Note: the PDK is modified. The flow below ran on IHP SG13G2 with a modified .lib file, in which the cells' delays, pin capacitances and power were randomly rescaled. The results are therefore not those of the original IHP SG13G2. The other PDK files (.lef, .gds, wire RC) are unchanged.

File: config.mk
export PLATFORM = ihp-sg13g2
export DESIGN_NAME = instr_trace_monitor
export DESIGN_NICKNAME = d
export VERILOG_FILES = /design/src/rtl/instr_trace_monitor.sv
export SDC_FILE = /design/constraint.sdc
export NUM_CORES = 2
export LEC_CHECK = 0
export BUFFER_PORTS_ARGS = -buffer_cell sg13g2_buf_2
export CELL_PAD_IN_SITES_DETAIL_PLACEMENT = 1
export CELL_PAD_IN_SITES_GLOBAL_PLACEMENT = 1
export CORE_ASPECT_RATIO = 0.5
export CORE_MARGIN = 20
export CORE_UTILIZATION = 50
export CTS_BUF_LIST = sg13g2_buf_4 sg13g2_buf_8 sg13g2_buf_16
export DETAILED_ROUTE_END_ITERATION = 16
export GPL_TIMING_DRIVEN = 0
export LIB_FILES = /design/modified/sg13g2_stdcell_typ_1p20V_25C.lib
export PLACE_DENSITY = 0.89
export SLEW_MARGIN = 20
export SYNTH_ARGS = -nofsm -noshare
export SYNTH_HDL_FRONTEND = slang
export SYNTH_SLANG_ARGS = --single-unit
File: constraint.sdc
create_clock -name clk -period 6.6 [get_ports clk]
set_clock_uncertainty 0.1 [all_clocks]
set_input_delay 0.66 -clock clk [delete_from_list [all_inputs] [get_ports clk]]
set_output_delay 0.66 -clock clk [all_outputs]
set_load 0.01 [all_outputs]
File: src/rtl/instr_trace_monitor.sv
// Retire-point instruction monitor: classifies sampled instructions, keeps
// saturating per-class statistics and buffers selected records in a show-ahead FIFO.
module instr_trace_monitor #(
    parameter int PC_WIDTH   = 32,
    parameter int DATA_WIDTH = 32,
    parameter int CNT_WIDTH  = 32,
    parameter int FIFO_DEPTH = 16
) (
    input  logic                             clk,
    input  logic                             rst,
    input  logic                             pc_enable,
    input  logic                             smp_valid,
    input  logic [PC_WIDTH-1:0]              smp_pc,
    input  logic [5:0]                       smp_opcode,
    input  logic [5:0]                       smp_funct,
    input  logic [DATA_WIDTH-1:0]            smp_wd,
    input  logic [8:0]                       class_mask,
    input  logic                             clear,
    output logic                             trace_valid,
    input  logic                             trace_ready,
    output logic [4+PC_WIDTH+DATA_WIDTH-1:0] trace_data,
    output logic [$clog2(FIFO_DEPTH):0]      fifo_level,
    output logic                             overflow,
    output logic [CNT_WIDTH-1:0]             drop_cnt,
    input  logic [3:0]                       cnt_sel,
    output logic [CNT_WIDTH-1:0]             cnt_data
);

    localparam int AW   = $clog2(FIFO_DEPTH);
    localparam int TW   = 4 + PC_WIDTH + DATA_WIDTH;
    localparam int NCNT = 10;

    function automatic logic [3:0] classify(input logic [5:0] opcode, input logic [5:0] funct);
        logic [3:0] c;
        case (opcode)
            6'd0: begin
                case (funct)
                    6'd32:   c = 4'd0;
                    6'd34:   c = 4'd1;
                    6'd36:   c = 4'd2;
                    6'd37:   c = 4'd3;
                    default: c = 4'd8;
                endcase
            end
            6'd35:   c = 4'd4;
            6'd43:   c = 4'd5;
            6'd4:    c = 4'd6;
            6'd2:    c = 4'd7;
            default: c = 4'd8;
        endcase
        return c;
    endfunction

    function automatic logic [CNT_WIDTH-1:0] sat_inc(input logic [CNT_WIDTH-1:0] v);
        return (&v) ? v : v + CNT_WIDTH'(1);
    endfunction

    logic [CNT_WIDTH-1:0] cnt_r [NCNT];
    logic [TW-1:0]        mem_r [FIFO_DEPTH];
    logic [AW-1:0]        wr_ptr_r;
    logic [AW-1:0]        rd_ptr_r;
    logic [AW:0]          level_r;
    logic                 overflow_r;
    logic [CNT_WIDTH-1:0] drop_cnt_r;

    logic                 sample_s;
    logic [3:0]           class_s;
    logic                 log_s;
    logic                 full_s;
    logic                 pop_s;
    logic                 push_s;
    logic                 drop_s;
    logic [TW-1:0]        record_s;
    logic [CNT_WIDTH-1:0] cnt_data_s;

    // A full FIFO still accepts a record when the head leaves on the same edge.
    assign sample_s = smp_valid & pc_enable & ~clear;
    assign class_s  = classify(smp_opcode, smp_funct);
    assign log_s    = sample_s & class_mask[class_s];
    assign full_s   = (level_r == (AW+1)'(FIFO_DEPTH));
    assign pop_s    = trace_valid & trace_ready & ~clear;
    assign push_s   = log_s & (~full_s | pop_s);
    assign drop_s   = log_s & full_s & ~pop_s;
    assign record_s = {class_s, smp_pc, smp_wd};

    assign trace_valid = (level_r != {(AW+1){1'b0}});
    assign trace_data  = trace_valid ? mem_r[rd_ptr_r] : {TW{1'b0}};
    assign fifo_level  = level_r;
    assign overflow    = overflow_r;
    assign drop_cnt    = drop_cnt_r;
    assign cnt_data    = cnt_data_s;

    // Statistics counters: per-class sample counts plus the enabled-cycle count.
    always_ff @(posedge clk or posedge rst) begin
        if (rst) begin
            for (int k = 0; k < NCNT; k++) cnt_r[k] <= {CNT_WIDTH{1'b0}};
        end else if (clear) begin
            for (int k = 0; k < NCNT; k++) cnt_r[k] <= {CNT_WIDTH{1'b0}};
        end else begin
            for (int k = 0; k < NCNT - 1; k++) begin
                if (sample_s && (class_s == 4'(k))) cnt_r[k] <= sat_inc(cnt_r[k]);
            end
            if (pc_enable) cnt_r[NCNT-1] <= sat_inc(cnt_r[NCNT-1]);
        end
    end

    // FIFO pointers, occupancy and drop bookkeeping.
    always_ff @(posedge clk or posedge rst) begin
        if (rst) begin
            wr_ptr_r   <= {AW{1'b0}};
            rd_ptr_r   <= {AW{1'b0}};
            level_r    <= {(AW+1){1'b0}};
            overflow_r <= 1'b0;
            drop_cnt_r <= {CNT_WIDTH{1'b0}};
        end else if (clear) begin
            wr_ptr_r   <= {AW{1'b0}};
            rd_ptr_r   <= {AW{1'b0}};
            level_r    <= {(AW+1){1'b0}};
            overflow_r <= 1'b0;
            drop_cnt_r <= {CNT_WIDTH{1'b0}};
        end else begin
            if (push_s) wr_ptr_r <= wr_ptr_r + AW'(1);
            if (pop_s)  rd_ptr_r <= rd_ptr_r + AW'(1);
            case ({push_s, pop_s})
                2'b10:   level_r <= level_r + (AW+1)'(1);
                2'b01:   level_r <= level_r - (AW+1)'(1);
                default: level_r <= level_r;
            endcase
            if (drop_s) begin
                overflow_r <= 1'b1;
                drop_cnt_r <= sat_inc(drop_cnt_r);
            end
        end
    end

    // Trace storage; contents are only observable through the valid-gated head.
    always_ff @(posedge clk) begin
        if (push_s) mem_r[wr_ptr_r] <= record_s;
    end

    // Counter read mux.
    always_comb begin
        cnt_data_s = {CNT_WIDTH{1'b0}};
        case (cnt_sel)
            4'd0:    cnt_data_s = cnt_r[0];
            4'd1:    cnt_data_s = cnt_r[1];
            4'd2:    cnt_data_s = cnt_r[2];
            4'd3:    cnt_data_s = cnt_r[3];
            4'd4:    cnt_data_s = cnt_r[4];
            4'd5:    cnt_data_s = cnt_r[5];
            4'd6:    cnt_data_s = cnt_r[6];
            4'd7:    cnt_data_s = cnt_r[7];
            4'd8:    cnt_data_s = cnt_r[8];
            4'd9:    cnt_data_s = cnt_r[9];
            default: cnt_data_s = {CNT_WIDTH{1'b0}};
        endcase
    end

endmodule

File: ihp-sg13g2_excerpts/config.mk
# Excerpt of ihp-sg13g2/config.mk
# A value set with ?= is a default, which the design's own settings replace.
export DONT_USE_CELLS += \
sg13g2_lgcp_1 \
sg13g2_sighold \
sg13g2_slgcp_1 \
sg13g2_dfrbp_2
export CORE_MARGIN ?= 17.5
export PLACE_DENSITY ?= 0.65
export MIN_ROUTING_LAYER    ?= Metal2
export MAX_ROUTING_LAYER    ?= Metal5
File: ihp-sg13g2_excerpts/tech.lef
# Excerpt of ihp-sg13g2/lef/sg13g2_tech.lef
LAYER Metal1
  TYPE ROUTING ;
  DIRECTION HORIZONTAL ;
  PITCH 0.42 ;
  WIDTH 0.16 ;
END Metal1
LAYER Metal2
  TYPE ROUTING ;
  DIRECTION VERTICAL ;
  PITCH 0.48 ;
  WIDTH 0.20 ;
END Metal2
LAYER Metal3
  TYPE ROUTING ;
  DIRECTION HORIZONTAL ;
  PITCH 0.42 ;
  WIDTH 0.20 ;
END Metal3
LAYER Metal4
  TYPE ROUTING ;
  DIRECTION VERTICAL ;
  PITCH 0.48 ;
  WIDTH 0.20 ;
END Metal4
LAYER Metal5
  TYPE ROUTING ;
  DIRECTION HORIZONTAL ;
  PITCH 0.42 ;
  WIDTH 0.20 ;
END Metal5
# Excerpt of ihp-sg13g2/lef/sg13g2_stdcell.lef
SITE CoreSite
  CLASS CORE ;
  SIZE 0.48 BY 3.78 ;
END CoreSite
File: ihp-sg13g2_excerpts/setRC.tcl
# Excerpt of ihp-sg13g2/setRC.tcl
# Resistance in kohm and capacitance in pF, per um of wire. Final timing uses extracted values instead.
set_layer_rc -layer Metal2 -resistance 2.53519E-03 -capacitance 1.69121E-04
set_layer_rc -layer Metal3 -resistance 1.54329E-03 -capacitance 1.82832E-04
set_layer_rc -layer Metal4 -resistance 6.31424E-04 -capacitance 1.66454E-04
set_layer_rc -layer Metal5 -resistance 6.84051E-04 -capacitance 8.57431E-05
set_wire_rc -signal -resistance 2.07259E-03 -capacitance 1.73072E-04
set_wire_rc -clock -resistance 2.48603E-03 -capacitance 1.44812E-04
File: ihp-sg13g2_excerpts/modified/cells.lib
/* Modified .lib (not the original IHP SG13G2 values) */
/* An excerpt, not the whole library; the values are the modified ones that the flow read. It holds,
   for a selection of cell families, the type with the most instances after synthesis. It also
   covers part of the worst setup path after layout. Some of that path's arcs have their delay
   table, with only the index points near the path's slews and loads. Where several tables fit an
   arc's edges, the slowest sets its delay; tables that set no delay on this path are left out. The
   other tables are samples, cut to their first index points. Other cells, attributes and tables are
   omitted. */
/* /design/modified/sg13g2_stdcell_typ_1p20V_25C.lib (modified) */
library (sg13g2_stdcell_typ_1p20V_25C) {
  delay_model : table_lookup;
  capacitive_load_unit (1,pf);
  leakage_power_unit : "1pW";
  time_unit : "1ns";
  voltage_unit : "1V";
  nom_voltage : 1.2;
  power_lut_template (POWER_7x7ds1) {
    variable_1 : input_transition_time;
    variable_2 : total_output_net_capacitance;
  }
  lu_table_template (TIMING_DELAY_7x7ds1) {
    variable_1 : input_net_transition;
    variable_2 : total_output_net_capacitance;
  }
  power_lut_template (passive_POWER_7x1ds1) {
    variable_1 : input_transition_time;
  }
  cell (sg13g2_a22oi_1) {
    area : 10.8486;
    cell_leakage_power : 198.577;
    pin (Y) {
      direction : "output";
      function : "!((A1*A2)+(B1*B2))";
      timing () {
        related_pin : "A1";
        timing_sense : negative_unate;
        timing_type : combinational;
        cell_rise (TIMING_DELAY_7x7ds1) {
          index_1 ("0.0186, 0.0966, 0.174");
          index_2 ("0.001, 0.0234, 0.039");
          values ( \
            "0.052453, 0.179983, 0.267469", \
            "0.0795672, 0.21229, 0.300137", \
            "0.095691, 0.239182, 0.327814" \
          );
        }
      }
    }
    pin (A1) {
      direction : "input";
      capacitance : 0.0036933;
      rise_capacitance : 0.00366588;
      fall_capacitance : 0.00372071;
    }
    pin (A2) {
      direction : "input";
      capacitance : 0.00368387;
      rise_capacitance : 0.003745;
      fall_capacitance : 0.00362275;
    }
    pin (B1) {
      direction : "input";
      capacitance : 0.00361507;
      rise_capacitance : 0.00377831;
      fall_capacitance : 0.00345183;
    }
    pin (B2) {
      direction : "input";
      capacitance : 0.00358831;
      rise_capacitance : 0.00366376;
      fall_capacitance : 0.00351288;
    }
  }
  cell (sg13g2_and2_1) {
    area : 9.072;
    cell_leakage_power : 92.1987;
    pin (X) {
      direction : "output";
      function : "(A*B)";
      timing () {
        related_pin : "B";
        timing_sense : positive_unate;
        timing_type : combinational;
        cell_fall (TIMING_DELAY_7x7ds1) {
          index_1 ("0.0966, 0.174, 0.3294");
          index_2 ("0.001, 0.0234");
          values ( \
            "0.14897, 0.237176", \
            "0.184919, 0.275187", \
            "0.235944, 0.331534" \
          );
        }
      }
    }
    pin (A) {
      direction : "input";
      capacitance : 0.00330533;
      rise_capacitance : 0.00330768;
      fall_capacitance : 0.00330296;
    }
    pin (B) {
      direction : "input";
      capacitance : 0.00329696;
      rise_capacitance : 0.00336635;
      fall_capacitance : 0.00322756;
    }
  }
  cell (sg13g2_buf_1) {
    area : 7.2576;
    cell_leakage_power : 115.833;
    pin (X) {
      direction : "output";
      function : "A";
      timing () {
        related_pin : "A";
        timing_sense : positive_unate;
        timing_type : combinational;
        cell_fall (TIMING_DELAY_7x7ds1) {
          index_1 ("0.0186, 0.0966");
          index_2 ("0.001, 0.0234, 0.039, 0.0648, 0.108");
          values ( \
            "0.0484824, 0.0992597, 0.131352, 0.184155, 0.272454", \
            "0.0786428, 0.130765, 0.162918, 0.215763, 0.304074" \
          );
        }
      }
      internal_power () {
        related_pin : "A";
        rise_power (POWER_7x7ds1) {
          index_1 ("0.0186, 0.0966, 0.174");
          index_2 ("0.001, 0.0234");
          values ( \
            "0.00662873, 0.00710433", \
            "0.00631394, 0.00670377", \
            "0.00635801, 0.00664398" \
          );
        }
      }
    }
    pin (A) {
      direction : "input";
      capacitance : 0.00244446;
      rise_capacitance : 0.00247615;
      fall_capacitance : 0.00241277;
    }
  }
  cell (sg13g2_buf_2) {
    area : 9.072;
    pin (X) {
      direction : "output";
      function : "A";
      timing () {
        related_pin : "A";
        timing_sense : positive_unate;
        timing_type : combinational;
        cell_rise (TIMING_DELAY_7x7ds1) {
          index_1 ("0.3294, 0.6408, 1.263, 2.5074");
          index_2 ("0.001, 0.0468");
          values ( \
            "0.140569, 0.21134", \
            "0.184862, 0.264729", \
            "0.244803, 0.338985", \
            "0.326346, 0.441977" \
          );
        }
      }
    }
    pin (A) {
      direction : "input";
      capacitance : 0.0028288;
      rise_capacitance : 0.00287604;
      fall_capacitance : 0.00278156;
    }
  }
  cell (sg13g2_dfrbpq_1) {
    area : 48.9888;
    cell_leakage_power : 428.833;
    pin (Q) {
      direction : "output";
      function : "IQ";
      timing () {
        related_pin : "CLK";
        timing_sense : non_unate;
        timing_type : rising_edge;
        cell_rise (TIMING_DELAY_7x7ds1) {
          index_1 ("0.0186, 0.0966, 0.174");
          index_2 ("0.001, 0.0234");
          values ( \
            "0.128176, 0.181676", \
            "0.158984, 0.212956", \
            "0.180033, 0.233905" \
          );
        }
      }
    }
    pin (CLK) {
      direction : "input";
      capacitance : 0.00246502;
      rise_capacitance : 0.00264272;
      fall_capacitance : 0.00225769;
      internal_power () {
        rise_power (passive_POWER_7x1ds1) {
          index_1 ("0.0186, 0.0966, 0.174");
          values ( \
            "0.0181168, 0.0174832, 0.0175265" \
          );
        }
      }
    }
    pin (D) {
      direction : "input";
      capacitance : 0.00126346;
      rise_capacitance : 0.00125448;
      fall_capacitance : 0.00127245;
    }
    pin (RESET_B) {
      direction : "input";
      capacitance : 0.00452713;
      rise_capacitance : 0.00453597;
      fall_capacitance : 0.00451976;
    }
    ff (IQ,IQN) {
      clear : "RESET_B'";
      clocked_on : "CLK";
      next_state : "D";
    }
  }
  cell (sg13g2_inv_1) {
    area : 5.4432;
    cell_leakage_power : 51.0326;
    pin (Y) {
      direction : "output";
      function : "!(A)";
      timing () {
        related_pin : "A";
        timing_sense : negative_unate;
        timing_type : combinational;
        cell_rise (TIMING_DELAY_7x7ds1) {
          index_1 ("0.0186, 0.0966");
          index_2 ("0.001, 0.0234, 0.039");
          values ( \
            "0.0183026, 0.0755582, 0.114042", \
            "0.0354517, 0.113367, 0.153384" \
          );
        }
      }
    }
    pin (A) {
      direction : "input";
      capacitance : 0.00252336;
      rise_capacitance : 0.0025689;
      fall_capacitance : 0.00247782;
    }
  }
  cell (sg13g2_mux2_1) {
    area : 18.144;
    cell_leakage_power : 189.681;
    pin (X) {
      direction : "output";
      function : "(!S*A0)+(S*A1)";
      timing () {
        related_pin : "A0";
        timing_sense : positive_unate;
        timing_type : combinational;
        cell_rise (TIMING_DELAY_7x7ds1) {
          index_1 ("0.0186, 0.0966, 0.174");
          index_2 ("0.001, 0.0234, 0.039");
          values ( \
            "0.0653205, 0.123709, 0.160411", \
            "0.0946831, 0.153347, 0.190128", \
            "0.114664, 0.174066, 0.210966" \
          );
        }
      }
      internal_power () {
        related_pin : "S";
        rise_power (POWER_7x7ds1) {
          index_1 ("0.0186, 0.0966");
          index_2 ("0.001, 0.0234, 0.039");
          values ( \
            "0.0157028, 0.0163613, 0.0164088", \
            "0.0155448, 0.0161698, 0.0162709" \
          );
        }
      }
    }
    pin (A0) {
      direction : "input";
      capacitance : 0.00269713;
      rise_capacitance : 0.00273832;
      fall_capacitance : 0.00265594;
    }
    pin (A1) {
      direction : "input";
      capacitance : 0.00279807;
      rise_capacitance : 0.00283909;
      fall_capacitance : 0.00275705;
    }
    pin (S) {
      direction : "input";
      capacitance : 0.0048988;
      rise_capacitance : 0.00494369;
      fall_capacitance : 0.00485391;
    }
  }
  cell (sg13g2_nand2_1) {
    area : 7.2576;
    cell_leakage_power : 97.4947;
    pin (Y) {
      direction : "output";
      function : "!(A*B)";
      timing () {
        related_pin : "B";
        timing_sense : negative_unate;
        timing_type : combinational;
        cell_rise (TIMING_DELAY_7x7ds1) {
          index_1 ("0.174, 0.3294, 0.6408");
          index_2 ("0.001, 0.0234");
          values ( \
            "0.0784661, 0.200039", \
            "0.100022, 0.264598", \
            "0.126445, 0.358718" \
          );
        }
      }
    }
    pin (A) {
      direction : "input";
      capacitance : 0.00320338;
      rise_capacitance : 0.00324968;
      fall_capacitance : 0.00315708;
    }
    pin (B) {
      direction : "input";
      capacitance : 0.00330571;
      rise_capacitance : 0.00343659;
      fall_capacitance : 0.00317482;
    }
  }
  cell (sg13g2_nor2_1) {
    area : 7.2576;
    cell_leakage_power : 64.6803;
    pin (Y) {
      direction : "output";
      function : "!(A+B)";
    }
    pin (A) {
      direction : "input";
      capacitance : 0.00364882;
      rise_capacitance : 0.00361462;
      fall_capacitance : 0.00368302;
    }
    pin (B) {
      direction : "input";
      capacitance : 0.00350287;
      rise_capacitance : 0.00359132;
      fall_capacitance : 0.00341441;
    }
  }
  cell (sg13g2_nor3_1) {
    area : 9.072;
    pin (Y) {
      direction : "output";
      function : "!(A+B+C)";
      timing () {
        related_pin : "C";
        timing_sense : negative_unate;
        timing_type : combinational;
        cell_rise (TIMING_DELAY_7x7ds1) {
          index_1 ("0.0966, 0.174");
          index_2 ("0.001, 0.0234, 0.039, 0.0648");
          values ( \
            "0.119892, 0.42798, 0.633705, 0.972974", \
            "0.144597, 0.473471, 0.678726, 1.01833" \
          );
        }
      }
    }
    pin (A) {
      direction : "input";
      capacitance : 0.00361318;
      rise_capacitance : 0.00356416;
      fall_capacitance : 0.00366218;
    }
    pin (B) {
      direction : "input";
      capacitance : 0.00362671;
      rise_capacitance : 0.00361518;
      fall_capacitance : 0.00363826;
    }
    pin (C) {
      direction : "input";
      capacitance : 0.00347851;
      rise_capacitance : 0.00357142;
      fall_capacitance : 0.00338561;
    }
  }
  cell (sg13g2_o21ai_1) {
    area : 9.072;
    cell_leakage_power : 84.8488;
    pin (Y) {
      direction : "output";
      function : "!((A1+A2)*B1)";
      timing () {
        related_pin : "B1";
        timing_sense : negative_unate;
        timing_type : combinational;
        when : "(!A1 * A2)";
        cell_fall (TIMING_DELAY_7x7ds1) {
          index_1 ("0.174, 0.3294, 0.6408");
          index_2 ("0.001, 0.0234");
          values ( \
            "0.0785692, 0.250309", \
            "0.0963629, 0.31589", \
            "0.119313, 0.410478" \
          );
        }
      }
    }
    pin (A1) {
      direction : "input";
      capacitance : 0.00401214;
      rise_capacitance : 0.00412237;
      fall_capacitance : 0.00390191;
    }
    pin (A2) {
      direction : "input";
      capacitance : 0.00397531;
      rise_capacitance : 0.00419777;
      fall_capacitance : 0.00375286;
    }
    pin (B1) {
      direction : "input";
      capacitance : 0.00381946;
      rise_capacitance : 0.00392655;
      fall_capacitance : 0.00371237;
    }
  }
  cell (sg13g2_or3_1) {
    area : 12.7008;
    cell_leakage_power : 159.719;
    pin (X) {
      direction : "output";
      function : "(A+B+C)";
      timing () {
        related_pin : "A";
        timing_sense : positive_unate;
        timing_type : combinational;
        cell_rise (TIMING_DELAY_7x7ds1) {
          index_1 ("0.0186, 0.0966, 0.174");
          index_2 ("0.001, 0.0234, 0.039");
          values ( \
            "0.0658475, 0.134841, 0.179425", \
            "0.107551, 0.176947, 0.22149", \
            "0.135904, 0.206413, 0.250918" \
          );
        }
      }
    }
    pin (A) {
      direction : "input";
      capacitance : 0.002698;
      rise_capacitance : 0.002709;
      fall_capacitance : 0.00268701;
    }
    pin (B) {
      direction : "input";
      capacitance : 0.00262874;
      rise_capacitance : 0.00266696;
      fall_capacitance : 0.00259052;
    }
    pin (C) {
      direction : "input";
      capacitance : 0.0024992;
      rise_capacitance : 0.00259937;
      fall_capacitance : 0.00239905;
    }
  }
  cell (sg13g2_tiehi) {
    area : 7.2576;
    cell_leakage_power : 46.4529;
    pin (L_HI) {
      direction : "output";
      function : "1";
    }
  }
  cell (sg13g2_xor2_1) {
    area : 14.5152;
    cell_leakage_power : 227.325;
    pin (X) {
      direction : "output";
      function : "(A^B)";
      timing () {
        related_pin : "A";
        timing_sense : non_unate;
        timing_type : combinational;
        cell_rise (TIMING_DELAY_7x7ds1) {
          index_1 ("0.0186, 0.0966");
          index_2 ("0.001, 0.0234, 0.039");
          values ( \
            "0.0587262, 0.190667, 0.281033", \
            "0.0873396, 0.223767, 0.314427" \
          );
        }
      }
    }
    pin (A) {
      direction : "input";
      capacitance : 0.0053431;
      rise_capacitance : 0.00540669;
      fall_capacitance : 0.0052795;
    }
    pin (B) {
      direction : "input";
      capacitance : 0.00477612;
      rise_capacitance : 0.0048516;
      fall_capacitance : 0.00470064;
    }
  }
}
Results with the modified .lib:
# Cells and area after synthesis, for the excerpt's cell types

Cells by type:

| cell type                     | number | area (µm²) |
|---|---|---|
| dfrbpq_1                      | 1454   | 71229.7 |
| mux2_1                        | 1110   | 20139.8 |
| buf_1                         | 594    | 4311.0 |
| nor2_1                        | 396    | 2874.0 |
| nand2_1                       | 212    | 1538.6 |
| a22oi_1                       | 190    | 2061.2 |
| xor2_1                        | 154    | 2235.3 |
| buf_2                         | 143    | 1297.3 |
| and2_1                        | 125    | 1134.0 |
| o21ai_1                       | 102    | 925.3 |
| nor3_1                        | 86     | 780.2 |
| inv_1                         | 82     | 446.3 |
| or3_1                         | 25     | 317.5 |
| tiehi                         | 1      | 7.3 |
| types not in the excerpt (25) | 1039   | 20383.0 |
| total                         | 5713   | 129680.7 |

# Slew, load and delay along the final worst setup path

Extracted parasitics: loads include the wires, and delays are computed at the effective capacitance, not at the whole load.

Path kind: flip-flop to output port
Clock arrival at the launching flip-flop: 0.3995 ns

Arcs:

| cell type | arc    | edge in and out | wire delay to the input (ns) | input slew (ns) | fanout | output load (pF) | arc delay (ns) | arrival at the output (ns) |
|---|---|---|---|---|---|---|---|---|
| dfrbpq_1  | CLK->Q | rise->rise      | 0.0000                       | 0.0230          | 2      | 0.0084           | 0.1474         | 0.5469 |
| buf_1     | A->X   | rise->rise      | 0.0001                       | 0.0359          | 2      | 0.0084           | 0.0725         | 0.6195 |
| buf_1     | A->X   | rise->rise      | 0.0001                       | 0.0398          | 8      | 0.0367           | 0.1482         | 0.7677 |
| nor3_1    | A->Y   | rise->fall      | 0.0009                       | 0.1424          | 2      | 0.0095           | 0.1490         | 0.9176 |
| and2_1    | B->X   | fall->fall      | 0.0000                       | 0.0975          | 1      | 0.0046           | 0.1636         | 1.0813 |
| buf_1     | A->X   | fall->fall      | 0.0000                       | 0.0413          | 3      | 0.0148           | 0.0886         | 1.1699 |
| buf_1     | A->X   | fall->fall      | 0.0002                       | 0.0499          | 3      | 0.0124           | 0.0866         | 1.2566 |
| buf_1     | A->X   | fall->fall      | 0.0001                       | 0.0436          | 8      | 0.0862           | 0.2345         | 1.4913 |
| nand2_1   | B->Y   | fall->rise      | 0.0010                       | 0.2483          | 2      | 0.0106           | 0.1496         | 1.6419 |
| buf_1     | A->X   | rise->rise      | 0.0000                       | 0.1125          | 2      | 0.0689           | 0.2563         | 1.8983 |
| buf_1     | A->X   | rise->rise      | 0.0011                       | 0.2615          | 8      | 0.1657           | 0.5291         | 2.4285 |
| buf_1     | A->X   | rise->rise      | 0.0184                       | 0.6181          | 3      | 0.0389           | 0.2647         | 2.7116 |
| buf_1     | A->X   | rise->rise      | 0.0001                       | 0.1531          | 8      | 0.0970           | 0.3387         | 3.0505 |
| o21ai_1   | B1->Y  | rise->fall      | 0.0018                       | 0.3653          | 1      | 0.0104           | 0.1942         | 3.2465 |
| nor3_1    | C->Y   | fall->rise      | 0.0002                       | 0.1579          | 1      | 0.0362           | 0.6320         | 3.8787 |
| buf_2     | A->X   | rise->rise      | 0.0020                       | 0.7100          | 1      | 0.0142           | 0.2149         | 4.0956 |

Data arrival time: 4.0959 ns
Required time: 5.8400 ns
Slack: 1.7441 ns

Results with the modified .lib:
==> flow_metrics.tcl <==
set metrics [dict create \
    status "finished with violations" \
    violations "max-fanout violations" \
    synth_largest_area_cell "dfrbpq_1" \
    p_total_mw 32.80 \
    drv_cap 0 \
    min_to "mem_r[15][0]$_DFFE_PP_" \
    grt_first_pass_wirelength_um 521100 \
    drtPass1Iterations 5 \
    tap-cell-count 0 \
    yosysWarnings 1 \
    avgSynthCellArea_um2 22.70 \
    synth_compound_area_share_pct 2.949 \
    first_global_vias 55060 \
    nFillCells 14700 \
    crit_type "reg2out" \
    netlist_area_um2 129700 \
    drt_iter0_drc 4494 \
    layout.nets 7717 \
    final_common_cell "dfrbpq_1" \
    period_share_pct 73.57 \
    ctsLongestPathBuffers 4 \
    crit_required_ps 5840 \
    rr_worst_depth 17 \
    synth_top_area_share_pct 54.93 \
    hold_violations 0 \
    ys_ff_latch 1454 \
    io_buffers 154 \
    numCtsBuffers 231 \
    grt_max_degree 17 \
    synth_mux_area_share_pct 24.20 \
    routed_via_density 7.203 \
    synth-simple-area-share_pct 9.050 \
    setup_viol 0 \
    critPathCaptureType "output port" \
    ant_nets 0 \
    postCtsResizedCells 0 \
    synthXorXnorAreaFrac_pct 3.436 \
    synth_comb_area_leader "multiplexers" \
    routed_wl_um 372300 \
    antenna_found_initial 3 \
    worstHoldPathType "reg2reg" \
    startpoint_type "flip-flop" \
    leakagePower_nw 5530 \
    power_density_nw_per_um2 214.2 \
    gr-total-overflow 0 \
    drc 0 \
    floorplan.initialDensity_pct 50.69 \
    hold_buffers 0 \
    final_area_um2 153100 \
    core.rowCount 94 \
    worstMarginPinSlew_ps 1291 \
    clock_sinks 1454 \
    cp.arrival_ps 4100 \
    drv_fanout 1 \
    dieArea_um2 304200 \
    wl_per_cell_um 48.77 \
    vias 54980 \
    dpl.hpwl_um 257600 \
    place_area_um2 142100 \
    layout-drive-gt1-share_pct 8.190 \
    htreeDepth 5 \
    fmax_mhz 205.9 \
    synthTopCellsByArea "dfrbpq_1 (55%), mux2_1 (16%), mux4_1 (8.7%)" \
    root_buffer "buf_16" \
    area_delta_synth_final_pct 18.04 \
    fp.dieH_um 400.1 \
    path_max_fanout 8 \
    cts_tree "done" \
    rsz0062_at_grt "no" \
    r2r_end "mem_r[11][66]$_DFFE_PP_" \
    drv_slew 0 \
    ios 234 \
    die_w_um 760.2 \
    final_cell_mix "dfrbpq_1 (1454), mux2_1 (1110), tiehi (1088)" \
    ir_drop_mv 2.853 \
    rrSetupSlack_ps 3250 \
    synth.yosys.seq_area_share_pct 54.93 \
    fin_crit_ps 4856 \
    grt_usage_pct 15.26 \
    r2r-start "fifo_level[0]$_DFFE_PP0P_" \
    hold_depth 1 \
    synth_cell_types 39 \
    clock_latency_ps 410 \
    max_slew_margin_pct 48.50 \
    postLayoutCoreUtil_pct 59.84 \
    hp-start "mem_r[15][0]$_DFFE_PP_" \
    globalplace.congestion 0.5395 \
    syn-instance-count 5713 \
    design.core.area_um2 255800 \
    cts_setup_buffers 0 \
    path_clk_slew_ps 20 \
]
## metal layers
metal | track usage [%] | wire, um | part of all wire (%) | vias to the layer above
Metal1 | - | - | - | 24350
Metal2 | 37.90 | 188200 | 51 | 27540
Metal3 | 22.28 | 150400 | 40 | 2941
Metal4 | 2.479 | 31580 | 8.5 | 144
Metal5 | 0.1329 | 2050 | 0.55 | -
## cell type report
| type | instances | area, um2 | area share, % |
|---|---|---|---|
| clock inverter | 1 | 7.258 | 0.004741 |
| timing repair buffer | 589 | 4554 | 2.975 |
| antenna | 2 | 10.89 | 0.007112 |
| multi-input combinational | 3387 | 51400 | 33.58 |
| clock buffer | 241 | 10930 | 7.141 |
| tie | 1088 | 7896 | 5.158 |
| inverter | 82 | 446.3 | 0.2916 |
| buffer | 789 | 6601 | 4.312 |
| sequential | 1454 | 71230 | 46.53 |
## power breakdown
group          internal (mW)  switching, mW  total (mW)
clock                   6.17           2.88        9.05
sequential              20.2          0.122        20.3
combinational           1.89           1.54        3.43
total                   28.3           4.54        32.8
## synth_stat cells, drive strengths merged
| library cell | n |
|---|---|
| a21o | 4 |
| a21oi | 60 |
| a221oi | 16 |
| a22oi | 190 |
| and2 | 125 |
| and3 | 36 |
| and4 | 49 |
| buf | 789 |
| dfrbpq | 1454 |
| inv | 82 |
| mux2 | 1110 |
| mux4 | 295 |
| nand2 | 216 |
| nand2b | 36 |
| nand3 | 126 |
| nand3b | 8 |
| nand4 | 113 |
| nor2 | 402 |
| nor2b | 13 |
| nor3 | 99 |
| nor4 | 39 |
| o21ai | 102 |
| or2 | 10 |
| or3 | 25 |
| or4 | 6 |
| tiehi | 1 |
| xnor2 | 153 |
| xor2 | 154 |
## kinds of logic after synthesis
| kind of cell | Yosys count |
|---|---|
| AO/OA/AOI/OAI | 372 |
| flip-flops | 1454 |
| buffers and inverters | 871 |
| multiplexers | 1405 |
| AND/OR/NAND/NOR | 1303 |
| other | 1 |
| XOR/XNOR | 307 |
## state kept, by name, summed over array words and instances (netlist names)
| signal | flops |
|---|---|
| rd_ptr_r | 4 |
| drop_cnt | 32 |
| overflow | 1 |
| fifo_level | 5 |
| mem_r | 1088 |
| cnt_r | 320 |
| wr_ptr_r | 4 |
## critical path: stages (launching register included)
cell and delay [ps]:
dfrbpq_1 150, buf_1 70, buf_1 150, nor3_1 150, and2_1 160, buf_1 90
buf_1 90, buf_1 230, nand2_1 150, buf_1 260, buf_1 530, buf_1 260
buf_1 340, o21ai_1 190, nor3_1 630, buf_2 210
## worst max-delay path by stage
stage                                         start                    end  slack, ps  cells after the start
final                     fifo_level[0]$_DFFE_PP0P_         trace_data[39]       1740                     15
after global routing      fifo_level[0]$_DFFE_PP0P_         trace_data[39]       1440                     15
after CTS                 fifo_level[0]$_DFFE_PP0P_         trace_data[39]       1670                     15
after detailed placement  fifo_level[0]$_DFFE_PP0P_         trace_data[55]       2270                     15
after global placement                          rst  cnt_r[73]$_DFFE_PP0P_      -1450                      2
after floorplan                                 rst   cnt_r[0]$_DFFE_PP0P_        920                      1
## per-stage QoR
stage,setup WS (ps),TNS [ps],std cells,hold slack [ps]
5_1_grt,1439,0,7632,162.8
2_1_floorplan,923.6,0,6800,139.0
3_5_place_dp,2272,0,7388,151.6
6_report,1744,0,7633,156.2
4_1_cts,1671,0,7630,158.8
3_3_place_gp,-1452,-484040,6954,150.4
(Power assumes the default switching activity.)
